$ cat config.mk
export PLATFORM = ihp-sg13g2
export DESIGN_NAME = gene_matcher_stream
export DESIGN_NICKNAME = d
export VERILOG_FILES = /design/src/rtl/gene_matcher_stream.sv
export SDC_FILE = /design/constraint.sdc
export NUM_CORES = 1
export LEC_CHECK = 0
export BUFFER_PORTS_ARGS = -buffer_cell sg13g2_buf_2
export CORE_UTILIZATION = 55
export DETAILED_ROUTE_END_ITERATION = 10
export HOLD_SLACK_MARGIN = 0.06
export PLACE_DENSITY_LB_ADDON = 0.2
export SETUP_SLACK_MARGIN = 0.5
export SYNTH_ARGS = -nofsm -noshare
export SYNTH_HDL_FRONTEND = slang
export SYNTH_SLANG_ARGS = --single-unit
$ cat constraint.sdc
create_clock -name clk -period 6.58 [get_ports clk]
set_input_delay 0.658 -clock clk [delete_from_list [all_inputs] [get_ports clk]]
set_output_delay 0.658 -clock clk [all_outputs]
set_load 0.02 [all_outputs]
$ cat src/rtl/gene_matcher_stream.sv
// Streaming DNA motif matcher: slides a PAT_LEN-base window over a valid/ready
// base stream and compares it against NUM_PAT patterns with a Hamming tolerance.
module gene_matcher_stream #(
    parameter int PAT_LEN = 8,
    parameter int NUM_PAT = 2,
    parameter int MM_W    = 3,
    parameter int POS_W   = 16,
    parameter int CNT_W   = 12,
    localparam int PW     = (NUM_PAT > 1) ? $clog2(NUM_PAT) : 1,
    localparam int IW     = $clog2(PAT_LEN)
) (
    input  logic                     clk,
    input  logic                     rst,
    input  logic                     cfg_we,
    input  logic [PW-1:0]            cfg_pat,
    input  logic [IW-1:0]            cfg_idx,
    input  logic [1:0]               cfg_base,
    input  logic [MM_W-1:0]          mm_thresh,
    input  logic                     start,
    input  logic                     stop,
    input  logic                     clr_cnt,
    input  logic                     in_valid,
    input  logic [1:0]               in_base,
    output logic                     in_ready,
    output logic                     busy,
    output logic                     match_valid,
    output logic [NUM_PAT-1:0]       match_mask,
    output logic [POS_W-1:0]         match_pos,
    output logic [NUM_PAT*CNT_W-1:0] hit_count
);

    typedef enum logic [1:0] {S_IDLE, S_FILL, S_SCAN} state_e;

    localparam logic [POS_W-1:0] POS_MAX = '1;
    localparam logic [CNT_W-1:0] CNT_MAX = '1;
    localparam logic [IW-1:0]    FILL_LAST = IW'(PAT_LEN - 1);

    state_e                              state_q;
    logic [PAT_LEN-1:0][1:0]             win_q, win_d;
    logic [NUM_PAT-1:0][PAT_LEN-1:0][1:0] pat_q;
    logic [IW-1:0]                       fill_q;
    logic [POS_W-1:0]                    pos_q;
    logic [NUM_PAT-1:0][CNT_W-1:0]       cnt_q;
    logic                                match_valid_q;
    logic [NUM_PAT-1:0]                  match_mask_q;
    logic [POS_W-1:0]                    match_pos_q;

    logic                                accept, cmp;
    logic [NUM_PAT-1:0]                  hit;
    logic [NUM_PAT-1:0][IW:0]            mm;

    assign busy     = (state_q != S_IDLE);
    assign in_ready = busy && !stop;
    assign accept   = in_valid && in_ready;
    assign cmp      = accept && ((state_q == S_SCAN) ||
                                 ((state_q == S_FILL) && (fill_q == FILL_LAST)));

    // Index 0 is the oldest base; the newly accepted base lands at the top.
    assign win_d = {in_base, win_q[PAT_LEN-1:1]};

    always_comb begin
        mm  = '0;
        hit = '0;
        for (int p = 0; p < NUM_PAT; p++) begin
            for (int i = 0; i < PAT_LEN; i++) begin
                if (win_d[i] != pat_q[p][i]) mm[p] = mm[p] + (IW+1)'(1);
            end
            hit[p] = (32'(mm[p]) <= 32'(mm_thresh));
        end
    end

    always_ff @(posedge clk or posedge rst) begin
        if (rst) begin
            state_q       <= S_IDLE;
            win_q         <= '0;
            pat_q         <= '0;
            fill_q        <= '0;
            pos_q         <= '0;
            cnt_q         <= '0;
            match_valid_q <= 1'b0;
            match_mask_q  <= '0;
            match_pos_q   <= '0;
        end else begin
            match_valid_q <= 1'b0;
            case (state_q)
                S_IDLE: begin
                    if (start) begin
                        state_q <= S_FILL;
                        fill_q  <= '0;
                        pos_q   <= '0;
                        win_q   <= '0;
                    end
                end
                S_FILL, S_SCAN: begin
                    if (stop) begin
                        state_q <= S_IDLE;
                    end else if (accept) begin
                        win_q <= win_d;
                        if (pos_q != POS_MAX) pos_q <= pos_q + POS_W'(1);
                        if (state_q == S_FILL) begin
                            if (fill_q == FILL_LAST) state_q <= S_SCAN;
                            else fill_q <= fill_q + IW'(1);
                        end
                    end
                end
                default: state_q <= S_IDLE;
            endcase

            if (cmp && (|hit)) begin
                match_valid_q <= 1'b1;
                match_mask_q  <= hit;
                // A saturated position no longer identifies a window start.
                match_pos_q   <= (pos_q == POS_MAX) ? POS_MAX
                                                    : pos_q - POS_W'(PAT_LEN - 1);
            end

            for (int p = 0; p < NUM_PAT; p++) begin
                for (int i = 0; i < PAT_LEN; i++) begin
                    if (cfg_we && (state_q == S_IDLE) &&
                        (cfg_pat == PW'(p)) && (cfg_idx == IW'(i)))
                        pat_q[p][i] <= cfg_base;
                end
                if (clr_cnt) cnt_q[p] <= '0;
                else if (cmp && hit[p] && (cnt_q[p] != CNT_MAX))
                    cnt_q[p] <= cnt_q[p] + CNT_W'(1);
            end
        end
    end

    assign match_valid = match_valid_q;
    assign match_mask  = match_mask_q;
    assign match_pos   = match_pos_q;
    assign hit_count   = cnt_q;

endmodule

==> flow_metrics.env <==
export IMPL_status="finished with violations"
export IMPL_violations="fanout limit"
export IMPL_wl_per_cell_um=26.5
export IMPL_setup_ws_ns=3.54
export IMPL_io_pins=63
export IMPL_pre_cts_ws_ns=3.63
export IMPL_maxSlewViolCount=0
export IMPL_dieArea_mm2=0.0342
export IMPL_start_util=0.562
export IMPL_post_drt_via_cell_ratio=6.84
export IMPL_clk_latency_ns=0.31
export IMPL_portBuffers=62
export IMPL_antenna_cells=0
export IMPL_cts_sinks=110
export IMPL_max_freq_mhz=329
export IMPL_worstHoldPathType="reg2reg"
export IMPL_peakVddDrop_v=0.00242
export IMPL_postSynthAreaPerCell_um2=16.1
export IMPL_grt_setup_unrepaired="false"
export IMPL_maxCapViolations=0
export IMPL_synth_area_leaders="dfrbpq_1, mux2_1, xnor2_1"
export IMPL_period_needed_ns=3.04
export IMPL_ctsHoldBuffers=0
export IMPL_die_x_um=185
export IMPL_hold_path_end="state_q[0]"
export IMPL_layout_cells_non_filler=849
export IMPL_cp_start_kind="flop"
export IMPL_fin_skew_ns=0.0112
export IMPL_p_per_area_mw_per_mm2=166
export IMPL_netlist_area_leader_share=0.436
export IMPL_drt_metal2_wl_um=11700
export IMPL_n_fill_cell=1117
export IMPL_synthDistinctLibCells=37
export IMPL_placed_cells=830
export IMPL_required_ns=6.77
export IMPL_drc_errors=0
export IMPL_dpl_cell_area_mm2=0.0127
export IMPL_r2r_start="win_d[7]"
export IMPL_synth_cells=770
export IMPL_layout_drive_gt1_share=0.111
export IMPL_crit_path_max_fanout=8
export IMPL_gp_congestion=0.501
export IMPL_cts_resized=0
export IMPL_synth_flop_cell="dfrbpq_1"
export IMPL_dr_first_iter_drc_count=388
export IMPL_rr_worst_depth=15
export IMPL_track_usage=0.0899
export IMPL_hpwl_um=17700
export IMPL_setup_tns_ns=0
export IMPL_regArea_mm2=0.00539
export IMPL_metal3_length_um=9840
export IMPL_antenna_found_initial=0
export IMPL_clk_pin_slew_ns=0.03
export IMPL_yosysWarnings=1
export IMPL_h_tree_depth=4
export IMPL_critPathCaptureType="flop"
export IMPL_setup_viol=0
export IMPL_worstHoldStart="state_q[1]"
export IMPL_cts_buffers=17
export IMPL_fin_crit_sh=0.461
export IMPL_ys_ff_latch=110
export IMPL_core_area_mm2=0.0220
export IMPL_postRouteAntennaNets=0
export IMPL_cts_buffer_depth=2
export IMPL_grt_pass1_vias=5592
export IMPL_path_class="reg2reg"
export IMPL_final_area_mm2=0.0134
export IMPL_tap_cells=0
export IMPL_post_cts_repair_setup_buffers=0
export IMPL_worst_pin_slew_ns=0.514
export IMPL_final_nets=867
export IMPL_worstPathArrival_ns=3.22
export IMPL_yosys_area_top_type="dfrbpq_1"
export IMPL_vias=5811
export IMPL_synth_area_mm2=0.0124
export IMPL_synth_nets=788
export IMPL_fp_row_count=39
export IMPL_regToRegEndpoint="match_pos[15]"
export IMPL_rrSetupSlack_ns=3.54
export IMPL_drv_fanout=1
export IMPL_overflow=0
export IMPL_cts_tree="built"
export IMPL_hold_viol_final=0
export IMPL_clock_root_buffer="buf_8"
export IMPL_ys_seq_area_frac=0.436
export IMPL_p_leak_nw=617
export IMPL_die_height_um=185
export IMPL_worstHoldPathCells=1
export IMPL_multi_input_area_mm2=0.00619
export IMPL_metal4WireLength_um=975
export IMPL_dr_pass1_iters=5
export IMPL_syn2layout_area_growth_pct=8.43
export IMPL_routed_wl_um=22500
export IMPL_grt_max_degree=17
export IMPL_grt_pass1_wl_um=36100
export IMPL_relSlewSlack=0.795
state kept, by name, indices dropped and copies added (netlist names):
register     count
state_q          2
match_pos       16
fill_q           3
pos_q           16
hit_count       24
win_d           14
match_mask       2
pat_q           32
match_valid      1
cell families after synthesis:
kind of cell	share of synthesized area
flops	0.436
xor+xnor	0.0739
compound gates	0.0973
buf+inv	0.0638
mux	0.0870
simple gates	0.242
worst max-delay path by stage:
stage / startpoint / endpoint / cells past startpoint
finish: win_d[7] / match_pos[15] / 15
floorplan: rst / fill_q[0] / 1
detailed placement: win_d[7] / match_pos[2] / 15
CTS: win_d[7] / match_pos[5] / 15
global placement: win_d[6] / match_pos[3] / 15
global route: win_d[7] / match_pos[2] / 15
per-layer routing:
metal	vias up	GRT usage	share of wire
Metal4	0	0.00223	0.043
Metal2	2676	0.230	0.52
Metal3	230	0.137	0.44
Metal1	2905	-	-
Metal5	-	0	0
stage by stage:
step	utilization	hold WS [ns]	total power, mW
2_1_floorplan	-	0.266	1.54
3_3_place_gp	0.575	0.287	1.64
3_5_place_dp	0.575	0.293	1.66
4_1_cts	0.610	0.302	2.22
5_1_grt	0.610	0.322	2.32
6_report	0.610	0.300	2.22
placed cells by master (no fill, tap or decap), drive strengths merged:
master  count
a21o        4
a21oi      35
a221oi     13
a22oi      12
and2       25
and3        6
and4        4
buf       126
dfrbpq    110
inv        33
mux2       59
nand2      92
nand2b     18
nand3      20
nand3b      3
nand4      32
nor2       66
nor2b      15
nor3       28
nor4        9
o21ai      57
or2         9
or3         7
or4         3
xnor2      44
xor2       19
power by group:
| part | switching [mW] | total (mW) | internal, mW |
|---|---|---|---|
| clock | 0.189 | 0.555 | 0.365 |
| sequential | 0.0525 | 1.09 | 1.04 |
| combinational | 0.351 | 0.576 | 0.225 |
area by class of cell:
class                      instances  share of cell area
clock inverter                     2            0.000811
timing repair buffer             109              0.0674
clock buffer                      17              0.0559
multi-input combinational        580               0.462
inverter                          31              0.0126
sequential                       110               0.402
cell usage after synthesis (2+ instances only):
cell and number:
a21oi_1 35, nand2_2 5, nor2_1 64, nor4_1 8, nor2b_1 15, a22oi_1 12
and2_1 25, o21ai_1 57, nand2_1 87, xor2_1 19, xnor2_1 44, nor3_1 26
nand2b_1 17, buf_1 25, mux2_1 56, nand3_1 20, a221oi_1 13, and4_1 4
a21o_1 4, mux2_2 3, or3_1 7, inv_1 31, and3_1 6, nor2_2 2
dfrbpq_1 110, buf_8 9, or4_1 3, nor3_2 2, or2_1 8, nand4_1 32
nand3b_1 3, buf_4 10, buf_2 4
worst max-delay path, cell delays in order (launching register included):
cell	delay [ns]
dfrbpq_1	0.24
xnor2_1	0.22
nand2_2	0.14
buf_1	0.16
buf_1	0.15
or4_1	0.21
a21oi_1	0.08
a221oi_1	0.09
a22oi_1	0.15
nor2_1	0.06
a221oi_1	0.45
nand2_2	0.22
nand2_2	0.12
buf_1	0.18
buf_1	0.24
mux2_1	0.21
Power figures use the tool's default switching activity.
